The PDK used here is IHP SG13G2 with a modified .lib file: the timing, capacitance and power values were changed, while the .lef, .gds and wire RC files are unchanged. All results below are for the modified .lib, and differ from what the original PDK gives.

===== config.mk =====
export PLATFORM = ihp-sg13g2
export DESIGN_NAME = mux_pipe_nw
export DESIGN_NICKNAME = d
export VERILOG_FILES = /design/src/rtl/mux_pipe_nw.sv
export SDC_FILE = /design/constraint.sdc
export NUM_CORES = 1
export LEC_CHECK = 0
export ABC_AREA = 1
export BUFFER_PORTS_ARGS = -buffer_cell sg13g2_buf_2
export CAP_MARGIN = 20
export CORE_UTILIZATION = 30
export CTS_CLUSTER_DIAMETER = 150
export DETAILED_ROUTE_END_ITERATION = 16
export LIB_FILES = /design/modified/sg13g2_stdcell_typ_1p20V_25C.lib
export PLACE_DENSITY = 0.48
export SLEW_MARGIN = 20
export SYNTH_ARGS = -nofsm -noshare
export SYNTH_HDL_FRONTEND = slang
export SYNTH_SLANG_ARGS = --single-unit

===== constraint.sdc =====
create_clock -name clk -period 1.25 [get_ports clk]
set_input_delay 0.0625 -clock clk [delete_from_list [all_inputs] [get_ports clk]]
set_output_delay 0.0625 -clock clk [all_outputs]
set_load 0.01 [all_outputs]

===== src/rtl/mux_pipe_nw.sv =====
// Registered N:1 lane selector with valid/ready flow control, a one-entry skid buffer,
// synchronous flush and a sticky out-of-range select flag.
module mux_pipe_nw #(
    parameter int               WIDTH       = 5,
    parameter int               NUM_IN      = 4,
    parameter int               SEL_W       = 2,
    parameter logic [WIDTH-1:0] DEFAULT_VAL = '0
) (
    input  logic                    clk,
    input  logic                    rst_n,
    input  logic [NUM_IN*WIDTH-1:0] in_bus,
    input  logic [SEL_W-1:0]        sel,
    input  logic                    in_valid,
    output logic                    in_ready,
    output logic [WIDTH-1:0]        out_data,
    output logic [SEL_W-1:0]        out_sel,
    output logic                    out_valid,
    input  logic                    out_ready,
    input  logic                    flush,
    output logic                    sel_err,
    input  logic                    err_clr
);

    logic [WIDTH-1:0] lane_data;
    logic             sel_hit;

    logic [WIDTH-1:0] out_data_r;
    logic [SEL_W-1:0] out_sel_r;
    logic             out_valid_r;
    logic [WIDTH-1:0] skid_data_r;
    logic [SEL_W-1:0] skid_sel_r;
    logic             skid_valid_r;
    logic             in_ready_r;
    logic             sel_err_r;

    logic accept;
    logic emit;
    logic load_from_skid;
    logic load_from_in;
    logic load_skid;
    logic out_valid_n;
    logic skid_valid_n;

    // Every select value is compared in full, so unused codes above NUM_IN-1 fall through
    // to DEFAULT_VAL and leave sel_hit low.
    // NOTE: every always_comb output gets a default before any condition, so no path can
    // leave it unassigned and infer a latch.
    always_comb begin
        lane_data = DEFAULT_VAL;
        sel_hit   = 1'b0;
        for (int i = 0; i < NUM_IN; i++) begin
            if (sel == SEL_W'(i)) begin
                lane_data = in_bus[i*WIDTH +: WIDTH];
                sel_hit   = 1'b1;
            end
        end
    end

    // in_ready_r always mirrors !skid_valid_r, so an accept can never coincide with a skid drain.
    always_comb begin
        accept         = in_valid && in_ready_r && !flush;
        emit           = out_valid_r && out_ready;
        load_from_skid = emit && skid_valid_r && !flush;
        load_from_in   = accept && (!out_valid_r || emit);
        load_skid      = accept && out_valid_r && !emit;

        out_valid_n  = out_valid_r;
        skid_valid_n = skid_valid_r;
        if (flush) begin
            out_valid_n  = 1'b0;
            skid_valid_n = 1'b0;
        end else begin
            if (load_from_skid) begin
                skid_valid_n = 1'b0;
            end else if (load_from_in) begin
                out_valid_n = 1'b1;
            end else if (emit) begin
                out_valid_n = 1'b0;
            end
            if (load_skid) begin
                skid_valid_n = 1'b1;
            end
        end
    end

    // NOTE: sequential state uses non-blocking assignments so every flop samples
    // pre-edge values regardless of statement order.
    always_ff @(posedge clk or negedge rst_n) begin
        if (!rst_n) begin
            out_data_r   <= '0;
            out_sel_r    <= '0;
            out_valid_r  <= 1'b0;
            skid_valid_r <= 1'b0;
            in_ready_r   <= 1'b1;
            sel_err_r    <= 1'b0;
        end else begin
            out_valid_r  <= out_valid_n;
            skid_valid_r <= skid_valid_n;
            in_ready_r   <= !skid_valid_n;
            if (load_from_skid) begin
                out_data_r <= skid_data_r;
                out_sel_r  <= skid_sel_r;
            end else if (load_from_in) begin
                out_data_r <= lane_data;
                out_sel_r  <= sel;
            end
            if (accept && !sel_hit) begin
                sel_err_r <= 1'b1;
            end else if (err_clr) begin
                sel_err_r <= 1'b0;
            end
        end
    end

    // NOTE: the skid payload is qualified by skid_valid_r, so it carries no reset.
    always_ff @(posedge clk) begin
        if (load_skid) begin
            skid_data_r <= lane_data;
            skid_sel_r  <= sel;
        end
    end

    assign in_ready  = in_ready_r;
    assign out_data  = out_data_r;
    assign out_sel   = out_sel_r;
    assign out_valid = out_valid_r;
    assign sel_err   = sel_err_r;

endmodule

===== ihp-sg13g2_excerpts/config.mk =====
# Excerpt of ihp-sg13g2/config.mk
# The design's config.mk overrides what is set with ?=.
export DONT_USE_CELLS += \
sg13g2_lgcp_1 \
sg13g2_sighold \
sg13g2_slgcp_1 \
sg13g2_dfrbp_2
export IO_PLACER_V ?= Metal2
export IO_PLACER_H ?= Metal3
export MIN_ROUTING_LAYER    ?= Metal2
export MAX_ROUTING_LAYER    ?= Metal5

===== ihp-sg13g2_excerpts/tech.lef =====
# Excerpt of ihp-sg13g2/lef/sg13g2_tech.lef
LAYER Metal1
  TYPE ROUTING ;
  DIRECTION HORIZONTAL ;
  PITCH 0.42 ;
  WIDTH 0.16 ;
END Metal1
LAYER Metal2
  TYPE ROUTING ;
  DIRECTION VERTICAL ;
  PITCH 0.48 ;
  WIDTH 0.20 ;
END Metal2
LAYER Metal3
  TYPE ROUTING ;
  DIRECTION HORIZONTAL ;
  PITCH 0.42 ;
  WIDTH 0.20 ;
END Metal3
LAYER Metal4
  TYPE ROUTING ;
  DIRECTION VERTICAL ;
  PITCH 0.48 ;
  WIDTH 0.20 ;
END Metal4
LAYER Metal5
  TYPE ROUTING ;
  DIRECTION HORIZONTAL ;
  PITCH 0.42 ;
  WIDTH 0.20 ;
END Metal5
# Excerpt of ihp-sg13g2/lef/sg13g2_stdcell.lef
SITE CoreSite
  CLASS CORE ;
  SIZE 0.48 BY 3.78 ;
END CoreSite

===== ihp-sg13g2_excerpts/setRC.tcl =====
# Excerpt of ihp-sg13g2/setRC.tcl
# Resistance in kohm and capacitance in pF, per um of wire. Final timing uses extracted values instead.
set_layer_rc -layer Metal2 -resistance 2.53519E-03 -capacitance 1.69121E-04
set_layer_rc -layer Metal3 -resistance 1.54329E-03 -capacitance 1.82832E-04
set_layer_rc -layer Metal4 -resistance 6.31424E-04 -capacitance 1.66454E-04
set_layer_rc -layer Metal5 -resistance 6.84051E-04 -capacitance 8.57431E-05
set_wire_rc -signal -resistance 2.07259E-03 -capacitance 1.73072E-04
set_wire_rc -clock -resistance 2.48603E-03 -capacitance 1.44812E-04

===== ihp-sg13g2_excerpts/modified/cells.lib =====
/* modified .lib: these are not the original PDK's values */
/* Excerpt of the modified library that the flow read. It holds, for a selection of cell families,
   the type with the most total area after synthesis of run 1. Some cells of the worst setup path
   after layout of run 1 are included. Some of that path's arcs have their delay table, with only
   the index points near the path's slews and loads. The other tables are samples, cut to their
   first index points. Everything else is left out. */
/* /design/modified/sg13g2_stdcell_typ_1p20V_25C.lib (modified) */
library (sg13g2_stdcell_typ_1p20V_25C) {
  delay_model : table_lookup;
  capacitive_load_unit (1,pf);
  leakage_power_unit : "1pW";
  time_unit : "1ns";
  voltage_unit : "1V";
  nom_voltage : 1.2;
  power_lut_template (POWER_7x7ds1) {
    variable_1 : input_transition_time;
    variable_2 : total_output_net_capacitance;
  }
  lu_table_template (TIMING_DELAY_7x7ds1) {
    variable_1 : input_net_transition;
    variable_2 : total_output_net_capacitance;
  }
  power_lut_template (passive_POWER_7x1ds1) {
    variable_1 : input_transition_time;
  }
  cell (sg13g2_and2_1) {
    area : 9.072;
    cell_leakage_power : 254.579;
    pin (X) {
      direction : "output";
      function : "(A*B)";
      timing () {
        related_pin : "A";
        timing_sense : positive_unate;
        timing_type : combinational;
        cell_rise (TIMING_DELAY_7x7ds1) {
          index_1 ("0.0186, 0.0966, 0.174");
          index_2 ("0.001, 0.0234, 0.039");
          values ( \
            "0.0623196, 0.126977, 0.168058", \
            "0.092578, 0.15815, 0.19916", \
            "0.112434, 0.178783, 0.220005" \
          );
        }
      }
    }
    pin (A) {
      direction : "input";
      capacitance : 0.00287309;
    }
    pin (B) {
      direction : "input";
      capacitance : 0.00286582;
    }
  }
  cell (sg13g2_buf_1) {
    area : 7.2576;
    cell_leakage_power : 147.825;
    pin (X) {
      direction : "output";
      function : "A";
      timing () {
        related_pin : "A";
        timing_sense : positive_unate;
        timing_type : combinational;
        cell_fall (TIMING_DELAY_7x7ds1) {
          index_1 ("0.174, 0.3294, 0.6408");
          index_2 ("0.0234, 0.039");
          values ( \
            "0.155291, 0.188596", \
            "0.18486, 0.218074", \
            "0.225408, 0.258657" \
          );
        }
      }
    }
    pin (A) {
      direction : "input";
      capacitance : 0.00208232;
    }
  }
  cell (sg13g2_dfrbpq_1) {
    area : 48.9888;
    cell_leakage_power : 1036.35;
    pin (Q) {
      direction : "output";
      function : "IQ";
      timing () {
        related_pin : "CLK";
        timing_sense : non_unate;
        timing_type : rising_edge;
        cell_rise (TIMING_DELAY_7x7ds1) {
          index_1 ("0.0186, 0.0966");
          index_2 ("0.0234, 0.039");
          values ( \
            "0.210478, 0.251628", \
            "0.246717, 0.287977" \
          );
        }
      }
    }
    pin (CLK) {
      direction : "input";
      capacitance : 0.0025758;
      internal_power () {
        rise_power (passive_POWER_7x1ds1) {
          index_1 ("0.0186, 0.0966, 0.174");
          values ( \
            "0.0167911, 0.016204, 0.0162441" \
          );
        }
      }
    }
    pin (D) {
      direction : "input";
      capacitance : 0.00132025;
    }
    pin (RESET_B) {
      direction : "input";
      capacitance : 0.00473059;
    }
    ff (IQ,IQN) {
      clear : "RESET_B'";
      clocked_on : "CLK";
      next_state : "D";
    }
  }
  cell (sg13g2_inv_1) {
    area : 5.4432;
    cell_leakage_power : 78.754;
    pin (Y) {
      direction : "output";
      function : "!(A)";
      timing () {
        related_pin : "A";
        timing_sense : negative_unate;
        timing_type : combinational;
        cell_rise (TIMING_DELAY_7x7ds1) {
          index_1 ("0.0186, 0.0966");
          index_2 ("0.001, 0.0234");
          values ( \
            "0.0201534, 0.083199", \
            "0.0390367, 0.124831" \
          );
        }
      }
      internal_power () {
        related_pin : "A";
        rise_power (POWER_7x7ds1) {
          index_1 ("0.0186, 0.0966");
          index_2 ("0.001, 0.0234");
          values ( \
            "0.00138172, 0.0017768", \
            "0.00138131, 0.00155687" \
          );
        }
      }
    }
    pin (A) {
      direction : "input";
      capacitance : 0.00369901;
    }
  }
  cell (sg13g2_mux2_1) {
    area : 18.144;
    cell_leakage_power : 487.751;
    pin (X) {
      direction : "output";
      function : "(!S*A0)+(S*A1)";
      timing () {
        related_pin : "A0";
        timing_sense : positive_unate;
        timing_type : combinational;
        cell_rise (TIMING_DELAY_7x7ds1) {
          index_1 ("0.0186, 0.0966");
          index_2 ("0.001, 0.0234");
          values ( \
            "0.0777625, 0.147273", \
            "0.112718, 0.182556" \
          );
        }
      }
    }
    pin (A0) {
      direction : "input";
      capacitance : 0.00247469;
    }
    pin (A1) {
      direction : "input";
      capacitance : 0.0025673;
    }
    pin (S) {
      direction : "input";
      capacitance : 0.00449478;
    }
  }
  cell (sg13g2_nand2_1) {
    area : 7.2576;
    pin (Y) {
      direction : "output";
      function : "!(A*B)";
      timing () {
        related_pin : "B";
        timing_sense : negative_unate;
        timing_type : combinational;
        cell_fall (TIMING_DELAY_7x7ds1) {
          index_1 ("0.0966, 0.174");
          index_2 ("0.001, 0.0234, 0.039");
          values ( \
            "0.0668577, 0.184867, 0.257071", \
            "0.0828477, 0.219922, 0.295682" \
          );
        }
      }
    }
    pin (A) {
      direction : "input";
      capacitance : 0.00288593;
    }
    pin (B) {
      direction : "input";
      capacitance : 0.00297812;
    }
  }
  cell (sg13g2_nand2b_1) {
    area : 9.072;
    pin (Y) {
      direction : "output";
      function : "!(!A_N*B)";
      timing () {
        related_pin : "A_N";
        timing_sense : positive_unate;
        timing_type : combinational;
        cell_fall (TIMING_DELAY_7x7ds1) {
          index_1 ("0.0186, 0.0966");
          index_2 ("0.0234, 0.039");
          values ( \
            "0.177728, 0.249497", \
            "0.214465, 0.286406" \
          );
        }
      }
    }
    pin (A_N) {
      direction : "input";
      capacitance : 0.00224218;
    }
    pin (B) {
      direction : "input";
      capacitance : 0.00302537;
    }
  }
  cell (sg13g2_nand3_1) {
    area : 9.072;
    cell_leakage_power : 135.136;
    pin (Y) {
      direction : "output";
      function : "!(A*B*C)";
      internal_power () {
        related_pin : "C";
        rise_power (POWER_7x7ds1) {
          index_1 ("0.0186, 0.0966, 0.174");
          index_2 ("0.001, 0.0234, 0.039");
          values ( \
            "0.00221195, 0.00222316, 0.0021859", \
            "0.00201227, 0.00212281, 0.00211736", \
            "0.0020686, 0.00206976, 0.00209966" \
          );
        }
      }
    }
    pin (A) {
      direction : "input";
      capacitance : 0.00287977;
    }
    pin (B) {
      direction : "input";
      capacitance : 0.00300949;
    }
    pin (C) {
      direction : "input";
      capacitance : 0.00297917;
    }
  }
  cell (sg13g2_nor2_2) {
    area : 10.8864;
    cell_leakage_power : 328.405;
    pin (Y) {
      direction : "output";
      function : "!(A+B)";
      timing () {
        related_pin : "A";
        timing_sense : negative_unate;
        timing_type : combinational;
        cell_rise (TIMING_DELAY_7x7ds1) {
          index_1 ("0.0186, 0.0966");
          index_2 ("0.001, 0.0234, 0.039");
          values ( \
            "0.0555464, 0.149746, 0.2137", \
            "0.0884466, 0.193026, 0.258102" \
          );
        }
      }
    }
    pin (A) {
      direction : "input";
      capacitance : 0.00737022;
    }
    pin (B) {
      direction : "input";
      capacitance : 0.00711749;
    }
  }
  cell (sg13g2_o21ai_1) {
    area : 9.072;
    cell_leakage_power : 260.878;
    pin (Y) {
      direction : "output";
      function : "!((A1+A2)*B1)";
      timing () {
        related_pin : "A2";
        timing_sense : negative_unate;
        timing_type : combinational;
        cell_rise (TIMING_DELAY_7x7ds1) {
          index_1 ("0.0186, 0.0966, 0.174");
          index_2 ("0.001, 0.0234, 0.039");
          values ( \
            "0.0660867, 0.244491, 0.365822", \
            "0.0993241, 0.284751, 0.406479", \
            "0.122652, 0.324078, 0.446301" \
          );
        }
      }
    }
    pin (A1) {
      direction : "input";
      capacitance : 0.00414701;
    }
    pin (A2) {
      direction : "input";
      capacitance : 0.00410894;
    }
    pin (B1) {
      direction : "input";
      capacitance : 0.00394784;
    }
  }
  cell (sg13g2_tiehi) {
    area : 7.2576;
    cell_leakage_power : 79.5506;
    pin (L_HI) {
      direction : "output";
      function : "1";
    }
  }
}

# results with the modified .lib
Cells and area after synthesis of run 1, for the excerpt's cell types
{"cell_type": "dfrbpq_1", "count": 17, "total_area_um2": 832.8}
{"cell_type": "nand3_1", "count": 38, "total_area_um2": 344.7}
{"cell_type": "nand2_1", "count": 39, "total_area_um2": 283.0}
{"cell_type": "inv_1", "count": 14, "total_area_um2": 76.2}
{"cell_type": "o21ai_1", "count": 5, "total_area_um2": 45.4}
{"cell_type": "buf_1", "count": 6, "total_area_um2": 43.5}
{"cell_type": "mux2_1", "count": 2, "total_area_um2": 36.3}
{"cell_type": "and2_1", "count": 3, "total_area_um2": 27.2}
{"cell_type": "nor2_2", "count": 1, "total_area_um2": 10.9}
{"cell_type": "nand2b_1", "count": 1, "total_area_um2": 9.1}
{"cell_type": "tiehi", "count": 1, "total_area_um2": 7.3}
{"cell_type": "other types (5)", "count": 10, "total_area_um2": 94.3}
{"cell_type": "total", "count": 137, "total_area_um2": 1810.8}

Worst setup path after layout of run 1, arc by arc
Extracted parasitics: loads include the wires, and delays are computed at the effective capacitance, not at the whole load.
{"block": "layout_launch", "path_type": "flip-flop to flip-flop", "launch_clk_at_ns": 0.1709}
{"cell_type": "dfrbpq_1", "arc": "CLK->Q", "edges": "rise->rise", "wire_delay_in_ns": 0.0000, "input_slew_ns": 0.0353, "output_load_pF": 0.0282, "cell_delay_ns": 0.2308}
{"cell_type": "nand2_1", "arc": "B->Y", "edges": "rise->fall", "wire_delay_in_ns": 0.0003, "input_slew_ns": 0.1143, "output_load_pF": 0.0113, "cell_delay_ns": 0.1266}
{"cell_type": "nand2b_1", "arc": "A_N->Y", "edges": "fall->fall", "wire_delay_in_ns": 0.0000, "input_slew_ns": 0.0921, "output_load_pF": 0.0289, "cell_delay_ns": 0.2374}
{"cell_type": "buf_1", "arc": "A->X", "edges": "fall->fall", "wire_delay_in_ns": 0.0007, "input_slew_ns": 0.1946, "output_load_pF": 0.0284, "cell_delay_ns": 0.1698}
{"cell_type": "o21ai_1", "arc": "A2->Y", "edges": "fall->rise", "wire_delay_in_ns": 0.0002, "input_slew_ns": 0.0906, "output_load_pF": 0.0042, "cell_delay_ns": 0.1234}
{"block": "layout_capture", "t_arrival_ns": 1.0602, "required_ns": 1.2910, "slack_ns": 0.2308}

# results with the modified .lib
==> impl_metrics.ini, run 1 <==
[outcome]
status = complete, no violations

[sta]
period_share = 0.8154
drv_fanout = 0
tns_ns = 0
rsz0062_at_grt = no
worst_slew_pin_slew_ns = 0.2998
max_freq_ghz = 0.9811
relSlewSlack = 0.8804
setup_viol = 0
fin_skew_ns = 0.002472
min_period_ns = 1.019
hold_viol = 0
drv_slew = 0

[routing]
wl_metal2_um = 1808
antenna_left = 0
via_per_inst = 5.213
routed_wl_um = 3943
wire_per_inst_um = 20.97
route.vias.total = 980
drt_iter0_markers = 35
wl_metal3_um = 2099
firstDrtPassIters = 4
wl_metal4_um = 34
drc_errors = 0

[die]
dieHeight_um = 112.7
io_pins = 38
nWellTaps = 0
row_count = 20
start_util = 0.3099
die_w_um = 112.7
dieArea_mm2 = 0.01270
coreArea_mm2 = 0.005842

[yosys]
avgSynthCellArea_um2 = 13.22
synth.distinct_cells = 16
syn_inst = 137
synth_mux_area_frac = 0.02004
yosys.area_share.xor_xnor = 0
ys.flop_type = dfrbpq_1
netlist_area_mm2 = 0.001811
ys_ff_latch = 17
ys_seq_area_frac = 0.4599
synth_compound_area_frac = 0.02505
synth_warnings = 1
synth_simple_gate_area_share = 0.4028
synth_comb_area_leader = simple AND/OR/NAND/NOR gates

[clocking]
post_cts_resized = 0
cts_hold_buf = 0
cts_buffers = 5
clockBufferDepth = 2
clock_sinks = 17
clockRootBuffer = buf_4
worst_skew_pair.late_latency_ns = 0.17
cts.clk_slew.worst_paths_ns = 0.04
cts_tree = done
postCtsSetupRepairBufs = 0
ctsHtreeMaxLevel = 2

[worst_hold_path]
hp-class = primary input to asynchronous set/reset pin

[power]
power.density_mw_per_mm2 = 872.7
intPower_w = 0.001711
p_seq_frac = 0.704
ir_drop_mv = 4.810
switching_share = 0.1424
pwr-share-clk = 0.177
leakage_nw = 316.3
p_sw_w = 0.0002840
p_comb_frac = 0.119

[final_layout]
instances_no_fill = 188
antenna_cells = 0
fill_cells = 409
layout_common_cells = 39 x nand2_1, 38 x nand3_1, 38 x buf_2, 17 x dfrbpq_1, 14 x inv_1
nets = 215
final_util = 0.3913
drive_gt1_frac = 0.2660
final_common_cell = nand2_1
syn_to_final_growth_pct = 26.25

[critical_path]
path_max_fanout = 7
critPathCaptureType = register
crit_required_ns = 1.29
worst_setup_path_start_kind = register
cp_data_arrival_time_ns = 1.06
path_class = register to register

[grt]
track_usage = 0.04666
grt_pass1_vias = 1062
grt_start_max_net_pins = 9
grt_overflow = 0
grt_pass1_wl_um = 6228
grt_antenna_before_repair = 0

[placement]
dp_cells = 180
gp_congestion = 0.5642
numPortBuffers = 35
dp_hpwl_um = 3241

[job]
drv_cap = 0
## flip-flops by register name (all words and copies together), names as in the netlist
register,count
out_sel,2
in_ready,1
skid_sel_r,2
skid_data_r,5
skid_valid_r,1
out_data,5
out_valid,1
## worst max-delay path, stage by stage (launching register included)
cell and delay, ns:
dfrbpq_1 0.23, nand2_1 0.13, nand2b_1 0.24, buf_1 0.17, o21ai_1 0.12
## per-layer routing
metal | part of all wire | GRT usage | up-vias
Metal3 | 0.53 | 0.08288 | 6
Metal1 | - | - | 550
Metal2 | 0.46 | 0.1062 | 424
Metal4 | 0.0086 | 0 | 0
Metal5 | 0 | 0 | -
## power groups by stage
stage / sequential [W] / combinational, W / clock, W
2_1_floorplan: 0.00142 / 0.000122 / 0
3_3_place_gp: 0.00142 / 0.000236 / 0
3_5_place_dp: 0.00142 / 0.000240 / 0
4_1_cts: 0.00141 / 0.000242 / 0.000366
5_1_grt: 0.00141 / 0.000272 / 0.000394
6_report: 0.00140 / 0.000238 / 0.000353
## kinds of logic after synthesis
logic type             Yosys count
multiplexers                     2
other                            2
AND/OR/NAND/NOR                 87
flip-flops                      17
AO/OA/AOI/OAI                    5
buffers and inverters           24
## metrics by stage
| stage | setup WS [ns] | hold WS (ns) | instance area, um2 | power, W |
|---|---|---|---|---|
| after floorplan | 0.3153 | 0.1547 | 1854 | 0.001542 |
| after global placement | 0.2628 | 0.2459 | 2186 | 0.001653 |
| after detailed placement | 0.2403 | 0.2479 | 2186 | 0.001658 |
| after CTS | 0.2230 | 0.06192 | 2286 | 0.002014 |
| after global routing | 0.09258 | 0.05195 | 2286 | 0.002081 |
| final | 0.2308 | 0.06528 | 2286 | 0.001995 |
## cell usage after synthesis, types with 2 or more instances
library cell / instances / share of area
nand3_1: 38 / 0.19
buf_1: 6 / 0.024
dfrbpq_1: 17 / 0.46
inv_1: 14 / 0.042
nand2_2: 2 / 0.012
and2_1: 3 / 0.015
nand2_1: 39 / 0.16
nand4_1: 3 / 0.018
mux2_1: 2 / 0.020
o21ai_1: 5 / 0.025
inv_2: 3 / 0.012
## cell type report
| cell class | instances | area [um2] | area share |
|---|---|---|---|
| clock buffer | 8 | 99.79 | 0.04365 |
| inverter | 18 | 108.9 | 0.04762 |
| multi-input combinational | 94 | 811.0 | 0.3548 |
| sequential | 17 | 832.8 | 0.3643 |
| tie | 8 | 58.06 | 0.02540 |
| timing repair buffer | 43 | 375.6 | 0.1643 |
## path summary, 6_finish.rpt
path | from | to | slack [ns] | depth (start not counted)
max in group asynchronous | rst_n | out_data[1]$_DFFE_PN0P_ | 0.93 | 2
max reg2reg | out_valid$_DFFE_PN0P_ | skid_sel_r[1]$_DFFE_PP_ | 0.23 | 4
max | out_valid$_DFFE_PN0P_ | skid_sel_r[1]$_DFFE_PP_ | 0.23 | 4
min | rst_n | out_data[2]$_DFFE_PN0P_ | 0.07 | 1
min reg2reg | out_sel[1]$_DFFE_PN0P_ | out_sel[1]$_DFFE_PN0P_ | 0.29 | 2
min in group clk | flush | skid_valid_r$_DFF_PN0_ | 0.17 | 4
Power figures use the tool's default switching activity.
==> run 2: changes to the inputs <==
--- a/config.mk
+++ b/config.mk
@@ -5,14 +5,14 @@
 export SDC_FILE = /design/constraint.sdc
 export NUM_CORES = 1
 export LEC_CHECK = 0
-export ABC_AREA = 1
+export ABC_AREA = 0
 export BUFFER_PORTS_ARGS = -buffer_cell sg13g2_buf_2
 export CAP_MARGIN = 20
 export CORE_UTILIZATION = 30
 export CTS_CLUSTER_DIAMETER = 150
 export DETAILED_ROUTE_END_ITERATION = 16
 export LIB_FILES = /design/modified/sg13g2_stdcell_typ_1p20V_25C.lib
-export PLACE_DENSITY = 0.48
+export PLACE_DENSITY = 0.51
 export SLEW_MARGIN = 20
 export SYNTH_ARGS = -nofsm -noshare
 export SYNTH_HDL_FRONTEND = slang
==> constraint.sdc (replaced) <==
create_clock -name clk -period 0.9 [get_ports clk]
set_input_delay 0.045 -clock clk [delete_from_list [all_inputs] [get_ports clk]]
set_output_delay 0.045 -clock clk [all_outputs]
set_load 0.01 [all_outputs]
# results with the modified .lib
==> run 2 against run 1 <==
  * Synthesized cell count shrank 42%
  * Worst setup slack lost 0.27 ns
  * Combinational power grew 42%
  * Critical endpoint is now out_data[4]$_DFFE_PN0P_
  * The flow now finishes with violations (negative setup slack)
  * Critical path type unchanged
  * Largest power group unchanged
  * Sequential power grew 39%
  * Final cell count shrank 28%
  * Area after synthesis shrank 7.1%
  * Highest routed layer unchanged
==> impl_metrics.ini, run 2 <==
[die]
start_util = 0.3148
dieArea_mm2 = 0.01207
row_count = 19
coreArea_mm2 = 0.005343
die_w_um = 109.9
nWellTaps = 0
io_pins = 38
dieHeight_um = 109.9

[sta]
worst_slew_pin_slew_ns = 0.1503
setup_slack_ns = -0.03987
rsz0062_at_grt = yes
relSlewSlack = 0.9400
fin_skew_ns = 0.003944
drv_slew = 0
drv_fanout = 0
max_freq_ghz = 1.064
setup_viol = 9
min_period_ns = 0.9399
tns_ns = -0.1617
hold_viol = 0
period_share = 1.044

[routing]
firstDrtPassIters = 4
route.vias.total = 713
antenna_left = 0
drt_iter0_markers = 33
routed_wl_um = 3488
drc_errors = 0
via_per_inst = 5.243
wire_per_inst_um = 25.65

[final_layout]
syn_to_final_growth_pct = 32.25
antenna_cells = 0
nets = 163
layout_common_cells = 38 x buf_2, 16 x dfrbpq_1, 11 x nand3_1, 11 x buf_1
drive_gt1_frac = 0.4044
final_common_cell = buf_2
final_util = 0.4163

[critical_path]
crit_buf_inv = 1
path_max_fanout = 7
cp_data_arrival_time_ns = 1.00
cp_slowest_cell = dfrbpq_1
path_cells = nand2b_2 > a221oi_1 > buf_4 > o21ai_1 > a21o_1
cp.depth = 5
critical-path-max-stage-delay_ns = 0.16
critPathCaptureType = register
path_class = register to register
worst_setup_path_start_kind = register
cp_top_family = compound AO/OA/AOI/OAI gates
crit_required_ns = 0.96
rrSetupSlack_ns = -0.04
reg2regPathDepth = 5

[placement]
numPortBuffers = 35
gp_congestion = 0.5098
place_ws_ns = -0.02235
dp_hpwl_um = 2702

[power]
ir_drop_mv = 8.900
power.density_mw_per_mm2 = 1249
leakage_nw = 295.3

[worst_hold_path]
holdPathStages = 2
hp-class = primary input to register

[clocking]
cts.clk_slew.worst_paths_ns = 0.04
clockBufferDepth = 2
clock_sinks = 17
ctsHtreeMaxLevel = 2
clockRootBuffer = buf_4
worst_skew_pair.late_latency_ns = 0.17
cts_tree = done
cts_buffers = 5

[yosys]
synth_most_common_cell = dfrbpq_1
syn_inst = 79
synth_area_leaders = dfrbpq_1 50%, mux4_1 11%, mux2_1 7.6%
netlist_area_mm2 = 0.001682
ys.flop_type = dfrbpq_1
ys_ff_latch = 17
synth_top_cell_by_area = dfrbpq_1
yosys.area.top_type_share = 0.4951
ys_seq_area_frac = 0.4951
avgSynthCellArea_um2 = 21.29
synth.distinct_cells = 22
synth_warnings = 1
synth_commonest_cells = 17 x dfrbpq_1, 11 x nand3_1, 7 x mux2_1

[grt]
grt_antenna_before_repair = 0
track_usage = 0.04355
grt_pass1_vias = 778
grt_pass1_wl_um = 5457
grt_start_max_net_pins = 9
grt_overflow = 0

[outcome]
violations = negative setup slack
status = finished with violations

[job]
drv_cap = 0
-- run 2: through the flow --
stage               area (um2)  hold slack, ns  std cells  total power, W
CTS                       2223         0.01961        136        0.002797
global route              2224         0.01563        136        0.002875
global placement          2108          0.2040        126        0.002293
finish                    2224         0.02984        136        0.002778
floorplan                 1725         0.09887         85        0.002149
detailed placement        2108          0.2070        126        0.002300
-- run 2: logic make-up after synthesis --
group                  count (synthesis)  share of synthesized area
and+or+nand+nor                       22                     0.1262
DFF                                   17                     0.4951
AOI/OAI and AO/OA                     13                    0.08414
buffers and inverters                 13                    0.09709
muxes                                 12                     0.1888
other                                  2                   0.008630
-- run 2: metal layers --
| metal | part of all wire | vias up | wire, um | GRT usage |
|---|---|---|---|---|
| Metal1 | - | 402 | - | - |
| Metal2 | 0.52 | 309 | 1797 | 0.1091 |
| Metal3 | 0.48 | 2 | 1666 | 0.07012 |
| Metal4 | 0.0069 | 0 | 24 | 0 |
| Metal5 | 0 | - | 0 | 0 |
-- run 2: worst paths after layout --
check                                              from                 endpoint
worst max-delay path                 in_ready$_DFF_PN1_  out_data[4]$_DFFE_PN0P_
worst min-delay path                              flush    out_valid$_DFFE_PN0P_
worst max register to register       in_ready$_DFF_PN1_  out_data[4]$_DFFE_PN0P_
worst min register to register  skid_sel_r[1]$_DFFE_PP_  skid_sel_r[1]$_DFFE_PP_
max in group asynchronous                         rst_n  out_data[2]$_DFFE_PN0P_
min in group asynchronous                         rst_n    out_valid$_DFFE_PN0P_
-- run 2: timing repair --
item,CTS,global route
hold buffers,0,0
hold endpoints to repair,0,0
gates cloned,0,0
setup buffers,2,0
pin swaps,0,4
resized for setup,0,1
setup endpoints to repair,12,16
-- run 2: layout make-up --
| type | count | area (um2) |
|---|---|---|
| inverters | 7 | 101.6 |
| fillers | 334 | 3119 |
| tie cells | 8 | 58.06 |
| flip-flops and latches | 17 | 834.6 |
| repair buffers | 49 | 459.0 |
| clock buffers | 8 | 99.79 |
| multi-input cells | 47 | 671.3 |
-- run 2: where the power goes --
part | total, W | internal (W) | switching, W
Sequential | 0.00195 | 0.00186 | 0.0000902
Combinational | 0.000337 | 0.000215 | 0.000122
Clock | 0.000493 | 0.000315 | 0.000178
Total | 0.00278 | 0.00239 | 0.000390
==> run 3: changes to the inputs <==
--- a/config.mk
+++ b/config.mk
@@ -12,7 +12,7 @@
 export CTS_CLUSTER_DIAMETER = 150
 export DETAILED_ROUTE_END_ITERATION = 16
 export LIB_FILES = /design/modified/sg13g2_stdcell_typ_1p20V_25C.lib
-export PLACE_DENSITY = 0.51
+export PLACE_DENSITY = 0.67
 export SLEW_MARGIN = 20
 export SYNTH_ARGS = -nofsm -noshare
 export SYNTH_HDL_FRONTEND = slang
# results with the modified .lib
==> run 3 against run 2 <==
  * The flow still finishes with violations (negative setup slack)
  * Utilization shrank 0.37 points
  * Non-clock buffer count shrank 3
  * Clock power barely moved
  * Clock skew is 0.0025 ns lower
  * Total power about the same
  * Hold slack better by 0.0098 ns
  * Routed wire length increased by 3.6%
  * Design area shrank 0.90%
  * Critical path depth unchanged
  * Largest power group unchanged
==> impl_metrics.ini, run 3 (synthesized netlist as in run 2, its figures left out) <==
[outcome]
status = finished with violations
violations = negative setup slack

[routing]
drc_errors = 0
via_per_inst = 5.406
antenna_left = 0
wire_per_inst_um = 27.18
routed_wl_um = 3615
route.vias.total = 719
firstDrtPassIters = 4
drt_iter0_markers = 55

[final_layout]
nets = 160
fill_cells = 345
layout_common_cells = 38 x buf_2, 16 x dfrbpq_1, 11 x nand3_1, 8 x buf_1
final_common_cell = buf_2
syn_to_final_growth_pct = 31.07
drive_gt1_frac = 0.4211
antenna_cells = 0
final_util = 0.4126

[grt]
grt_pass1_vias = 815
grt_pass1_wl_um = 5544
track_usage = 0.04380
grt_antenna_before_repair = 0
grt_overflow = 0
grt_start_max_net_pins = 9

[die]
row_count = 19
dieArea_mm2 = 0.01207
start_util = 0.3148
nWellTaps = 0
coreArea_mm2 = 0.005343
io_pins = 38
die_w_um = 109.9
dieHeight_um = 109.9

[clocking]
cts.clk_slew.worst_paths_ns = 0.04
clockRootBuffer = buf_4
cts_buffers = 5
ctsHtreeMaxLevel = 2
clockBufferDepth = 2
clock_sinks = 17
cts_hold_buf = 0
worst_skew_pair.late_latency_ns = 0.17
cts_tree = done

[placement]
place_ws_ns = -0.04560
dp_hpwl_um = 2810
gp_congestion = 0.5201
numPortBuffers = 35

[sta]
max_freq_ghz = 1.066
relSlewSlack = 0.9184
drv_fanout = 0
tns_ns = -0.1408
hold_viol = 0
setup_slack_ns = -0.03783
fin_skew_ns = 0.001431
period_share = 1.042
min_period_ns = 0.9378
holdWs_ns = 0.03965
rsz0062_at_grt = yes
worst_slew_pin_slew_ns = 0.2046
drv_slew = 0
setup_viol = 5

[critical_path]
critPathCaptureType = register
reg2regPathDepth = 5
cp_data_arrival_time_ns = 1.00
path_class = register to register
crit_required_ns = 0.96
path_max_fanout = 7
reg2reg_from = in_ready$_DFF_PN1_
worst_setup_path_start_kind = register
crit_start = in_ready$_DFF_PN1_

[worst_hold_path]
hp-start = flush
holdPathStages = 2
hp-class = primary input to register

[power]
ir_drop_mv = 7.432
leakage_nw = 292.3
power.density_mw_per_mm2 = 1260

[job]
drv_cap = 0
-- run 3: path summary, 6_finish.rpt --
check	endpoint	slack (ns)
max in group asynchronous	out_data[0]$_DFFE_PN0P_	0.58
setup / recovery	out_data[0]$_DFFE_PN0P_	-0.04
hold reg to reg	skid_data_r[0]$_DFFE_PP_	0.31
min in group asynchronous	out_data[3]$_DFFE_PN0P_	0.06
hold / removal	out_valid$_DFFE_PN0P_	0.04
setup reg to reg	out_data[0]$_DFFE_PN0P_	-0.04
-- run 3: report_power, final --
part / internal [W] / switching (W) / total, W
Combinational: 0.000215 / 0.000125 / 0.000339
Clock: 0.000315 / 0.000175 / 0.000491
Sequential: 0.00186 / 0.0000912 / 0.00195
Total: 0.00239 / 0.000391 / 0.00278
-- run 3: timing repair --
item / CTS / global route
setup buffers: 1 / 0
pin swaps: 2 / 1
endpoints found under the setup margin: 7 / 14
resized for setup: 0 / 3
-- run 3: area by class of cell --
| cell class | count | area [um2] | share of cell area |
|---|---|---|---|
| multi-input cells | 47 | 673.1 | 0.3053 |
| flip-flops and latches | 17 | 834.6 | 0.3786 |
| clock buffers | 8 | 99.79 | 0.04527 |
| tie cells | 8 | 58.06 | 0.02634 |
| inverters | 7 | 101.6 | 0.04609 |
| repair buffers | 46 | 437.3 | 0.1984 |
-- run 3: worst max-delay path, cell delays in order, from the launching register on --
cell,delay [ns]
dfrbpq_1,0.16
nand2b_2,0.13
a221oi_1,0.16
buf_4,0.16
o21ai_1,0.09
a21o_1,0.13
-- run 3: through the flow --
stage               power [W]  instances  instance area [um2]
floorplan            0.002149         85                 1725
CTS                  0.002786        133                 2195
global route         0.002867        133                 2205
global placement     0.002285        124                 2088
detailed placement   0.002301        124                 2088
finish               0.002778        133                 2205
-- run 3: layer usage --
| layer | wire [um] | part of all wire | global-route usage | up-vias |
|---|---|---|---|---|
| Metal1 | - | - | - | 394 |
| Metal2 | 1831 | 0.51 | 0.1035 | 319 |
| Metal3 | 1763 | 0.49 | 0.07515 | 6 |
| Metal4 | 21 | 0.0058 | 0 | 0 |
| Metal5 | 0 | 0 | 0 | - |
